`config.mk`:
```
export PLATFORM = ihp-sg13g2
export DESIGN_NAME = div_unit_flat
export DESIGN_NICKNAME = d
export VERILOG_FILES = /design/src/rtl/div_unit_if.sv /design/src/rtl/div_unit.sv /design/src/flat_wrapper.sv
export SDC_FILE = /design/constraint.sdc
export NUM_CORES = 1
export LEC_CHECK = 0
export ABC_AREA = 1
export BUFFER_PORTS_ARGS = -buffer_cell sg13g2_buf_2
export CAP_MARGIN = 5
export CORE_MARGIN = 24
export CORE_UTILIZATION = 48
export DETAILED_ROUTE_END_ITERATION = 10
export PLACE_DENSITY = 0.71
export REMOVE_ABC_BUFFERS = 1
export SYNTH_ARGS = -nofsm -noshare
export SYNTH_HDL_FRONTEND = slang
export SYNTH_SLANG_ARGS = --single-unit
```
`constraint.sdc`:
```
create_clock -name clk -period 4.21 [get_ports clk]
set_input_delay 0.2105 -clock clk [delete_from_list [all_inputs] [get_ports clk]]
set_output_delay 0.2105 -clock clk [all_outputs]
set_load 0.02 [all_outputs]
```
`src/rtl/div_unit_if.sv`:
```
// ALU operation encoding shared by the EX stage, plus the handshake
// interface of the iterative divider.
//
// alu_pkg     : XLEN and the alu_op_e enumeration (divide ops included).
// div_unit_if : start/op/a/b/flush from the EX stage (master),
//               busy/done/result back from the divider (slave).
package alu_pkg;
  localparam int XLEN = 32;

  typedef enum logic [4:0] {
    ALU_ADD, ALU_SUB, ALU_AND, ALU_OR, ALU_XOR,
    ALU_SLL, ALU_SRL, ALU_SRA, ALU_SLT, ALU_SLTU,
    ALU_LUI, ALU_MUL, ALU_MULH, ALU_MULHSU, ALU_MULHU,
    ALU_DIV, ALU_DIVU, ALU_REM, ALU_REMU
  } alu_op_e;
endpackage

interface div_unit_if #(parameter int WIDTH = alu_pkg::XLEN);
  import alu_pkg::*;

  logic             start;
  alu_op_e          op;
  logic [WIDTH-1:0] a;
  logic [WIDTH-1:0] b;
  logic             flush;
  logic             busy;
  logic             done;
  logic [WIDTH-1:0] result;

  modport master (output start, op, a, b, flush,
                  input  busy, done, result);
  modport slave  (input  start, op, a, b, flush,
                  output busy, done, result);
endinterface

```
`src/rtl/div_unit.sv`:
```
// Iterative radix-2 restoring divider for RV32M DIV/DIVU/REM/REMU.
//
// Ports:
//   clk  - clock, rising edge
//   rst  - asynchronous active-high reset
//   dif  - div_unit_if.slave: start/op/a/b/flush in, busy/done/result out
//
// A normal divide takes 32 CALC cycles plus one FIXUP cycle while busy is
// high, then presents result with a one-cycle done pulse. Divide-by-zero and
// signed overflow are resolved at start and answer in the next cycle without
// raising busy. All outputs are registered.
module div_unit
  import alu_pkg::*;
#(
  parameter int WIDTH = XLEN
) (
  input  logic      clk,
  input  logic      rst,
  div_unit_if.slave dif
);

  localparam int CNT_W = $clog2(WIDTH);

  typedef enum logic [1:0] {IDLE, CALC, FIXUP, DONE} state_e;

  state_e           state;
  logic [CNT_W-1:0] cnt;
  logic [WIDTH-1:0] quo;
  logic [WIDTH:0]   rem;
  logic [WIDTH-1:0] dvs;
  logic             neg_q;
  logic             neg_r;
  logic             is_rem;

  logic             is_div_op;
  logic             op_signed;
  logic             op_rem;
  logic             accept;
  logic             div_zero;
  logic             sgn_ovf;
  logic [WIDTH:0]   rem_sh;
  logic [WIDTH:0]   rem_nxt;
  logic [WIDTH-1:0] quo_nxt;

  // Two's complement negation when requested, truncated to WIDTH.
  function automatic logic [WIDTH-1:0] neg_if(input logic signed [WIDTH-1:0] v,
                                              input logic                    neg);
    return neg ? -v : v;
  endfunction

  // Magnitude of a signed operand; the most negative value maps to itself,
  // which is the correct unsigned magnitude.
  function automatic logic [WIDTH-1:0] abs_val(input logic signed [WIDTH-1:0] v);
    return v[WIDTH-1] ? -v : v;
  endfunction

  always_comb begin
    is_div_op = (dif.op == ALU_DIV) || (dif.op == ALU_DIVU) ||
                (dif.op == ALU_REM) || (dif.op == ALU_REMU);
    op_signed = (dif.op == ALU_DIV) || (dif.op == ALU_REM);
    op_rem    = (dif.op == ALU_REM) || (dif.op == ALU_REMU);
    // Flush beats a same-cycle start; starts while busy are dropped.
    accept    = dif.start && !dif.flush && is_div_op &&
                ((state == IDLE) || (state == DONE));
    div_zero  = (dif.b == '0);
    sgn_ovf   = op_signed && (dif.a == {1'b1, {(WIDTH-1){1'b0}}}) && (dif.b == '1);
  end

  // One restoring step: shift the next dividend bit into the remainder and
  // subtract the divisor when it fits.
  always_comb begin
    rem_sh  = {rem[WIDTH-1:0], quo[WIDTH-1]};
    rem_nxt = rem_sh;
    quo_nxt = {quo[WIDTH-2:0], 1'b0};
    if (rem_sh >= {1'b0, dvs}) begin
      rem_nxt    = rem_sh - {1'b0, dvs};
      quo_nxt[0] = 1'b1;
    end
  end

  always_ff @(posedge clk or posedge rst) begin
    if (rst) begin
      state      <= IDLE;
      cnt        <= '0;
      quo        <= '0;
      rem        <= '0;
      dvs        <= '0;
      neg_q      <= 1'b0;
      neg_r      <= 1'b0;
      is_rem     <= 1'b0;
      dif.busy   <= 1'b0;
      dif.done   <= 1'b0;
      dif.result <= '0;
    end else begin
      dif.done <= 1'b0;
      if (dif.flush) begin
        state    <= IDLE;
        cnt      <= '0;
        dif.busy <= 1'b0;
      end else begin
        case (state)
          IDLE, DONE: begin
            if (accept) begin
              is_rem <= op_rem;
              neg_q  <= op_signed && (dif.a[WIDTH-1] ^ dif.b[WIDTH-1]);
              neg_r  <= op_signed && dif.a[WIDTH-1];
              quo    <= op_signed ? abs_val(dif.a) : dif.a;
              dvs    <= op_signed ? abs_val(dif.b) : dif.b;
              rem    <= '0;
              cnt    <= '0;
              if (div_zero) begin
                dif.result <= op_rem ? dif.a : '1;
                dif.done   <= 1'b1;
                state      <= DONE;
              end else if (sgn_ovf) begin
                dif.result <= op_rem ? '0 : dif.a;
                dif.done   <= 1'b1;
                state      <= DONE;
              end else begin
                dif.busy <= 1'b1;
                state    <= CALC;
              end
            end else begin
              state <= IDLE;
            end
          end
          // ---- CALC: one quotient bit per cycle ----
          CALC: begin
            rem <= rem_nxt;
            quo <= quo_nxt;
            cnt <= cnt + CNT_W'(1);
            if (cnt == CNT_W'(WIDTH - 1)) state <= FIXUP;
          end
          // ---- FIXUP: restore signs and present the result ----
          FIXUP: begin
            dif.result <= is_rem ? neg_if(rem[WIDTH-1:0], neg_r) : neg_if(quo, neg_q);
            dif.busy   <= 1'b0;
            dif.done   <= 1'b1;
            state      <= DONE;
          end
          default: state <= IDLE;
        endcase
      end
    end
  end

endmodule
```
`src/flat_wrapper.sv`:
```
// flat-port wrapper written by rule: the top's interface ports become plain ports
module div_unit_flat import alu_pkg::*;
#(
  parameter int WIDTH = XLEN
)
  (clk, rst, dif_start, dif_op, dif_a, dif_b, dif_flush, dif_busy, dif_done, dif_result);
  div_unit_if #(.WIDTH(WIDTH)) dif_i ();
  input  logic clk;
  input  logic rst;
  input wire logic [$bits(dif_i.start)-1:0] dif_start;
  input wire logic [$bits(dif_i.op)-1:0] dif_op;
  input wire logic [$bits(dif_i.a)-1:0] dif_a;
  input wire logic [$bits(dif_i.b)-1:0] dif_b;
  input wire logic [$bits(dif_i.flush)-1:0] dif_flush;
  output wire logic [$bits(dif_i.busy)-1:0] dif_busy;
  output wire logic [$bits(dif_i.done)-1:0] dif_done;
  output wire logic [$bits(dif_i.result)-1:0] dif_result;
  assign dif_i.start = dif_start;
  assign dif_i.op = dif_op;
  assign dif_i.a = dif_a;
  assign dif_i.b = dif_b;
  assign dif_i.flush = dif_flush;
  assign dif_busy = dif_i.busy;
  assign dif_done = dif_i.done;
  assign dif_result = dif_i.result;
  div_unit #(.WIDTH(WIDTH)) u_core (.clk(clk), .rst(rst), .dif(dif_i));
endmodule
```
Word-level counts from Yosys, hierarchy flattened

Cells that the tools add are included.

$add $sub $neg: 6
Magnitude comparators: 1
Equal/unequal tests: 16
Mux-type cells: 38
Bitwise logic cells: 2
Reduce and logical (&&, ||, !) cells: 26

Operators with widths:

| operator                                              | count |
|---|---|
| two-way mux 32 bit                                    | 15 |
| one-hot mux 32 bit (2 select lines)                   | 3 |
| negator 32 bit                                        | 4 |
| equality test 32 bit, second input constant           | 2 |
| >= comparator 33 x 32 -> 1 bit                        | 1 |
| logical NOT 32 bit                                    | 1 |
| subtractor 32 bit                                     | 1 |
| equality test 5 bit, second input constant            | 4 |
| two-way mux 2 bit                                     | 5 |
| two-way mux 5 bit                                     | 2 |
| one-hot mux 5 bit (2 select lines)                    | 1 |
| two-way mux 1 bit                                     | 9 |
| AND reduction 4 bit                                   | 2 |
| logical AND 1 bit                                     | 7 |
| logical OR 1 bit                                      | 6 |
| inequality test 3 x 2 -> 1 bit, second input constant | 2 |
| inequality test 3 bit, second input constant          | 2 |
| one-hot mux 2 bit (3 select lines)                    | 1 |
| AND reduction 3 bit                                   | 2 |
| nonzero test 3 bit                                    | 2 |
| adder 5 x 1 -> 5 bit, second input constant           | 1 |
| equality test 5 x 4 -> 1 bit, second input constant   | 1 |
| equality test 2 bit, second input constant            | 2 |
| one-hot mux 1 bit (2 select lines)                    | 2 |
| other kinds (10)                                      | 11 |

Flip-flop bits (word level): 140
Input port bits: 73

Depth between registers and ports, before layout

Gate-level depths: netlist (run 1).

Depth in word-level cells: 9
Gate-level depth with buffers: 42
Mapped depth without buffers: 40

Worst setup path before layout (run 1)

No wires, ideal clock.

Path kind: input to register
Start point: input port dif_a[1]
End point: register u_core.dif.result[10] (netlist name)
Library setup time: 0.119 ns
Arrival: 2.973 ns
Data required time: 4.091 ns
Slack: 1.118 ns
Stages on the path: 41
Cells stage by stage: buf_8 inv_2 nand3_1 or2_1 nor2_2 nand2b_2 nor2_2 nand3b_1 nor2_2 nand2b_1 nor2_2 nand2b_2 nor2_1 inv_2 nor2_2 nand2b_1 nor2_2 nand2_2 [... 5 more ...] nand2_2 nor2_1 inv_2 nor2_2 nand2b_1 nor2_2 nand2b_1 nor2_2 nand2_1 nor3_2 nand3_1 nand2_2 nor2b_1 nor2b_2 nand2_2 buf_8 buf_8 mux2_1

RTL lines:

| element         | RTL line           | RTL |
|---|---|---|
| start, declared | flat_wrapper.sv:12 | `input wire logic [$bits(dif_i.a)-1:0] dif_a;` |

Worst setup path after layout (run 1)

Start point: register u_core.rem[0]
End point: register u_core.rem[13]

Longest elaborated chain between the ends: 3
Elaborated cells between the ends (all ways): 4

Ends and longest elaborated chain:

| element                                                             | RTL line                       | RTL |
|---|---|---|
| start, declared                                                     | div_unit.sv:29                 | `logic [WIDTH:0] rem;` |
| start signal, assigned                                              | div_unit.sv:129                | `rem <= rem_nxt;` |
| subtractor 32 bit or >= comparator 33 x 32 -> 1 bit (tied branches) | div_unit.sv:76, div_unit.sv:75 |  |
| two-way mux 32 bit (*)                                              | div_unit.sv:75                 | `if (rem_sh >= {1'b0, dvs}) begin` |
| one-hot mux 32 bit (2 select lines) (*)                             | div_unit.sv:101                | `case (state)` |

Every way passes the cells marked *; elsewhere a longest branch is shown, timed or not.
A chain may end at the register's enable or synchronous reset.

==> results of run 1 <==
sequential cells by signal, summed over array words and instances (netlist names):
| register | flops |
|---|---|
| u_core.is_rem | 1 |
| u_core.dvs | 32 |
| u_core.rem | 32 |
| u_core.neg_q | 1 |
| u_core.cnt | 5 |
| u_core.neg_r | 1 |
| u_core.dif.result | 32 |
| u_core.quo | 32 |
| u_core.dif.busy | 1 |
| u_core.dif.done | 1 |
| u_core.state | 2 |
area by class of cell:
type	count	area [um2]
multi-input cells	1250	11630
fillers	2421	18220
clock buffers	49	1504
flip-flops and latches	140	6858
inverters	161	930.8
clock inverters	12	65.32
repair buffers	242	1954
cells by family (layout without fill, tap and decap cells):
kind of cell              count (synthesis)  count (layout)  share of synthesized area [%]
xor gates and xnor gates                 74              74                          5.283
and+or+nand+nor                         746             746                          31.22
AOI/OAI and AO/OA                       409             409                          18.80
muxes                                    21              21                          1.874
buffers and inverters                   262             464                          9.093
DFF                                     140             140                          33.73
cell usage in the layout (no fill, tap or decap), drive strengths merged:
cell type / Yosys / routed
a21o: 14 / 14
a21oi: 181 / 181
a221oi: 2 / 2
a22oi: 22 / 22
and2: 4 / 4
buf: 101 / 291
dfrbpq: 140 / 140
inv: 161 / 173
mux2: 21 / 21
nand2: 275 / 275
nand2b: 37 / 37
nand3: 154 / 154
nand3b: 33 / 33
nand4: 10 / 10
nor2: 198 / 198
nor2b: 19 / 19
nor3: 8 / 8
nor4: 3 / 3
o21ai: 190 / 190
or2: 4 / 4
or3: 1 / 1
xnor2: 48 / 48
xor2: 26 / 26
Yosys cell counts:
cell,number
nor4_1,2
nand2_1,258
nor2_1,145
or3_1,1
xor2_1,26
and2_1,4
nor2_2,53
buf_2,8
nand2b_2,3
nor4_2,1
buf_4,7
nor2b_1,18
inv_2,24
a21oi_2,2
or2_1,4
buf_1,80
a221oi_1,2
nor3_1,7
dfrbpq_1,140
mux2_1,21
a21oi_1,179
nand2_2,17
a22oi_1,22
buf_8,5
a21o_1,14
nor2b_2,1
o21ai_1,190
nand2b_1,34
buf_16,1
nand3b_1,33
inv_1,135
xnor2_1,48
nand4_1,10
nor3_2,1
inv_4,2
nand3_1,154
worst paths after layout:
path                       cells after the start  slack (ns)               endpoint                   from
setup / recovery                              40        0.58         u_core.rem[13]          u_core.rem[0]
hold / removal                                 3        0.04          u_core.dvs[0]               dif_b[0]
setup reg to reg                              40        0.58         u_core.rem[13]          u_core.rem[0]
hold reg to reg                                2        0.29  u_core.dif.result[21]  u_core.dif.result[21]
min in group asynchronous                      2        0.21         u_core.dvs[28]                    rst
max in group asynchronous                      6        2.93          u_core.dvs[4]                    rst
power breakdown:
part           switching, mW  internal (mW)
registers              0.282           2.43
clock network          0.504           1.13
logic                   1.25          0.805
worst max-delay path: cells and delay by family, from the launching register on:
| family | cells | cell delay, ns |
|---|---|---|
| buffers and inverters | 2 | 0.37 |
| AO/OA/AOI/OAI | 1 | 0.08 |
| flip-flops | 1 | 0.25 |
| AND/OR/NAND/NOR | 37 | 2.77 |
routing by layer:
| metal | vias to the layer above | part of all wire (%) |
|---|---|---|
| Metal1 | 5956 | - |
| Metal2 | 5196 | 50 |
| Metal3 | 370 | 45 |
| Metal4 | 9 | 4.3 |
| Metal5 | - | 0.13 |
==> impl_metrics.csv, run 1 <==
group,metric,value,unit
yosys,yosys_warnings,1,
run_status,failed_checks,"fanout limit",
worst_setup_path,cp_slowest_cell,"dfrbpq_1",
yosys,yosysSeqAreaShare,33.73,%
clock_network,cts_resized,0,
finish,final_nets,1917,
yosys,yosysTopAreaCell,"dfrbpq_1",
placed_design,numPlacedInstances,1793,
timing,fin_hold_ws,0.04052,ns
timing,relSlewSlack,77.66,%
floorplan,dieArea,64420,um2
timing,setup_violations,0,
detailed_routing,via_per_inst,6.220,
floorplan,rows,53,
grt,antenna_found_initial,0,
detailed_routing,drc_errors,0,
worst_setup_path,cp_max_fo,8,
detailed_routing,drtIter0Drc,798,
power,ir_drop,7.379,mV
grt,gr-usage-metal2,22.84,%
power,finalPower,6.406,mW
run_status,status,"finished with violations",
detailed_routing,drt-metal2-wl,23.14,mm
grt,grt_pass1_vias,11294,
yosys,ys_types,36,
grt,use_metal3,15.11,%
worst_setup_path,crit_top_cell,"nand2_1",
clock_network,numCtsBuffers,49,
clock_network,clock-root-buffer,"buf_8",
floorplan,fp.dieH,253.8,um
placed_design,gp_congestion,0.5145,
timing,final.setup.tns,0,ns
clock_network,cts_hold_buf,0,
finish,finalInstanceArea,22940,um2
yosys,yosys-top-cells-area,"dfrbpq_1 (34%), nand2_1 (9.2%), o21ai_1 (8.5%), a21oi_1 (8.0%), nand3_1 (6.9%)",
clock_network,clk_path_buf_depth,3,
timing,rsz0062_at_grt,"no",
grt,grt_overflow_total,0,
timing,fin_crit_sh,86.13,%
clock_network,cts_tree,"done",
worst_setup_path,endpoint_kind,"flop",
min_path,hold_class,"primary input to flop",
floorplan,ios,107,
finish,num_antenna_cells,0,
timing,hold_viol,0,
finish,fin_cells,1854,
placed_design,port_buffers,106,
power,power.density,279.3,nW/um2
floorplan,die_x,253.8,um
worst_setup_path,max_stage_delay,0.25,ns
floorplan,initial_core_util,49.40,%
floorplan,core-area,41160,um2
clock_network,cts_setup_buffers,0,
grt,metal4_usage,0.1605,%
placed_design,hpwl,36.97,mm
floorplan,num_tap_cells,0,
detailed_routing,route.metal4.wl,1.977,mm
worst_setup_path,crit_type,"flop to flop",
grt,grt_use_total,9.329,%
timing,clock_skew,0.009354,ns
detailed_routing,dr.pass1.iters,5,
worst_setup_path,start_kind,"flop",
detailed_routing,drt_wl_total,46.16,mm
detailed_routing,dr_wl_metal3,20.97,mm
yosys,syn_area_per_cell,12.31,um2
timing,worst_pin_slew,0.5602,ns
yosys,syn_area,20330,um2
yosys,synth_top_area_share,33.73,%
timing,fanout_violations,1,
finish,fin_util,55.74,%
yosys,ys_ff_latch,140,
yosys,synth_cells,1652,
clock_network,clock_latency,0.37,ns
detailed_routing,antenna_left,0,
finish,area_delta_synth_final,12.81,%
timing,min_period,3.626,ns
placed_design,placedInstanceArea,21370,um2
worst_setup_path,arrival,3.87,ns
clock_network,clkTransAtPathRegs,0.03,ns
placed_design,dp_slack,0.4014,ns
clock_network,htree_levels,5,
grt,gr-max-usage-layer,"Metal2",
flow_run,maxCapViolCount,0,
timing,slew_violations,0,
clock_network,cts_sinks,140,
grt,grt_max_degree,17,
finish,drive_gt1_share,14.13,%
timing,fmax,275.8,MHz
power,p_leak,1246,nW
detailed_routing,vias,11531,
grt,grt_pass1_wl,72.42,mm
worst_setup_path,worstPathRequired,4.46,ns
detailed_routing,wl_per_cell,24.90,um
timing,fin_ws,0.5841,ns
Power figures use the tool's default switching activity.
==> run 2, diff against run 1 <==
- ABC_AREA: 1 -> not set
==> impl_metrics.csv, run 2 <==
group,metric,value,unit
run_status,status,"finished with violations",
run_status,failed_checks,"fanout limit",
timing,fanout_violations,1,
min_path,hold_class,"primary input to async pin",
timing,fmax,340.3,MHz
finish,mostFrequentLayoutCells,"o21ai_1 (235), nand2_1 (202), nor2_1 (155)",
yosys,yosysSeqAreaShare,34.90,%
timing,fin_crit_sh,69.80,%
timing,hold_viol,0,
worst_setup_path,r2r_cells,16,
floorplan,initial_core_util,49.47,%
flow_run,maxCapViolCount,0,
power,p_clk_share,27.5,%
yosys,ys_types,36,
yosys,synthTopCellsByCount,"o21ai_1 (235), nand2_1 (202), nor2_1 (155)",
finish,final_nets,1705,
yosys,ys_ff_latch,140,
timing,slew_violations,0,
detailed_routing,route.metal4.wl,1.021,mm
power,power.density,267.8,nW/um2
finish,multiInputGateArea,11420,um2
finish,fillerInstances,2262,
timing,clock_skew,0.01091,ns
worst_setup_path,start_kind,"flop",
clock_network,cts_sinks,140,
clock_network,cts_tree,"done",
timing,fin_hold_ws,0.06234,ns
yosys,synth_top_area_share,34.90,%
power,finalPower,5.885,mW
detailed_routing,wl_per_cell,23.57,um
floorplan,die_x,250.3,um
grt,grt_pass1_wl,61.07,mm
detailed_routing,vias,9989,
timing,final.setup.tns,0,ns
worst_setup_path,rr_endpoint,"u_core.rem[7]",
worst_setup_path,max_stage_delay,0.32,ns
timing,min_period,2.939,ns
yosys,ys.flop_type,"dfrbpq_1",
clock_network,cts_hold_buf,1,
yosys,yosys-top-cells-area,"dfrbpq_1 (35%), o21ai_1 (11%), xnor2_1 (8.7%), nand2_1 (7.5%), nor2_1 (5.7%)",
clock_network,clock_latency,0.37,ns
worst_setup_path,path_cells,"nor2b_1 > nor4_1 > a221oi_1 > nor4_1 > nor3_1 > a221oi_1 > nand3b_1 > o21ai_1 > o21ai_1 > nor2b_1 > buf_1 > buf_1 > buf_1 > nor3_1 > xnor2_1 > o21ai_1",
yosys,syn_area_per_cell,13.30,um2
finish,num_antenna_cells,0,
worst_setup_path,arrival,3.18,ns
floorplan,fp.dieH,250.3,um
timing,rsz0062_at_grt,"no",
clock_network,cts_resized,0,
worst_setup_path,endpoint_kind,"flop",
placed_design,gp_congestion,0.5008,
worst_setup_path,cp_max_fo,8,
worst_setup_path,critPathLaunch,"u_core.dvs[15]",
yosys,synth_cells,1477,
worst_setup_path,cp_slowest_cell,"nor4_1",
grt,grt_pass1_vias,9954,
yosys,yosys_warnings,1,
worst_setup_path,crit_type,"flop to flop",
worst_setup_path,rr_startpoint,"u_core.dvs[15]",
clock_network,clk_path_buf_depth,3,
detailed_routing,dr_wl_metal3,18.64,mm
worst_setup_path,worstPathRequired,4.46,ns
floorplan,dieArea,62670,um2
floorplan,core-area,39720,um2
timing,setup_violations,0,
worst_setup_path,rrSetupSlack,1.27,ns
detailed_routing,drt_wl_total,38.70,mm
power,intPower,4.153,mW
detailed_routing,dr.pass1.iters,4,
detailed_routing,via_per_inst,6.083,
detailed_routing,top_layer_used,"Metal5",
yosys,yosysTopAreaCell,"dfrbpq_1",
finish,area_delta_synth_final,11.85,%
power,power_frac_comb,29.6,%
detailed_routing,drc_errors,0,
detailed_routing,drt-metal2-wl,19.01,mm
yosys,syn_area,19650,um2
power,ir_drop,7.188,mV
clock_network,clock-root-buffer,"buf_8",
timing,worst_pin_slew,0.3673,ns
placed_design,hpwl,31.27,mm
detailed_routing,drtIter0Drc,454,
power,switching_power,1.730,mW
grt,grt_overflow_total,0,
clock_network,clkTransAtPathRegs,0.03,ns
power,p_leak,1222,nW
grt,grt_use_total,8.104,%
finish,final_common_cell,"o21ai_1",
grt,antenna_found_initial,0,
finish,drive_gt1_share,10.23,%
timing,relSlewSlack,85.35,%
clock_network,htree_levels,5,
power,p_sw_share,29.40,%
floorplan,rows,52,
floorplan,ios,107,
clock_network,numCtsBuffers,49,
detailed_routing,antenna_left,0,
grt,grt_max_degree,17,
finish,seqCellArea,6858,um2
finish,fin_util,55.33,%
clock_network,cts_setup_buffers,0,
yosys,yosysMostFrequentCell,"o21ai_1",
placed_design,port_buffers,106,
floorplan,num_tap_cells,0,
power,seq_power_share,42.9,%
==> run 2: cell types whose count changed in the layout (fill, tap and decap cells not counted), sizes merged, moves of 16 or more <==
cell,previous run,this run
nand3,154,13
inv,173,57
a21oi,181,105
nand2,275,203
xnor2,48,118
o21ai,190,235
nor2,198,156
xor2,26,61
nor3,8,36
nand3b,33,7
nor4,3,21
nor2b,19,35
or2,4,20
==> run 2: how the worst max path moves through the flow <==
| stage | end |
|---|---|
| after floorplan | u_core.rem[20] |
| after global placement | u_core.dif.result[0] |
| after detailed placement | u_core.dif.result[1] |
| after CTS | u_core.rem[0] |
| after global routing | u_core.rem[7] |
| final | u_core.rem[7] |
==> run 2: logic make-up (layout without fill, tap and decap cells) <==
family	after synthesis	after routing	synth area share, %
AOI/OAI and AO/OA	379	379	18.24
xor gates and xnor gates	179	179	13.22
buffers and inverters	172	337	6.972
DFF	140	140	34.90
muxes	10	10	0.9234
and+or+nand+nor	597	597	25.73
==> run 2: area by class of cell <==
| class | count | area share [%] |
|---|---|---|
| multi-input cells | 1165 | 51.97 |
| flip-flops and latches | 140 | 31.21 |
| repair buffers | 231 | 8.545 |
| clock buffers | 49 | 6.844 |
| inverters | 45 | 1.139 |
| clock inverters | 12 | 0.2972 |
==> run 2: critical path, delay by kind of cell (launching register included) <==
family | cells | cell delay, ns
XOR/XNOR | 1 | 0.12
flip-flops | 1 | 0.22
buffers and inverters | 3 | 0.48
AO/OA/AOI/OAI | 5 | 0.77
AND/OR/NAND/NOR | 7 | 1.24
==> run 2: metrics by stage <==
step / setup slack [ns] / cell area [um2] / std cells
2_1_floorplan: 1.186 / 18530 / 1350
3_3_place_gp: 1.202 / 20390 / 1580
3_5_place_dp: 1.149 / 20390 / 1580
4_1_cts: 1.264 / 21980 / 1642
5_1_grt: 0.9745 / 21980 / 1642
6_report: 1.271 / 21980 / 1642
==> run 2: layer usage <==
metal | global-route usage [%] | up-vias
Metal5 | 0 | -
Metal4 | 0 | 2
Metal3 | 14.31 | 196
Metal2 | 18.49 | 4433
Metal1 | - | 5358
==> run 2: power by group through the flow <==
stage	sequential (mW)	combinational (mW)	clock, mW
4_1_cts	2.52	1.73	1.63
3_5_place_dp	2.54	1.72	0
6_report	2.52	1.74	1.62
3_3_place_gp	2.53	1.68	0
2_1_floorplan	2.48	1.35	0
5_1_grt	2.57	1.95	1.70
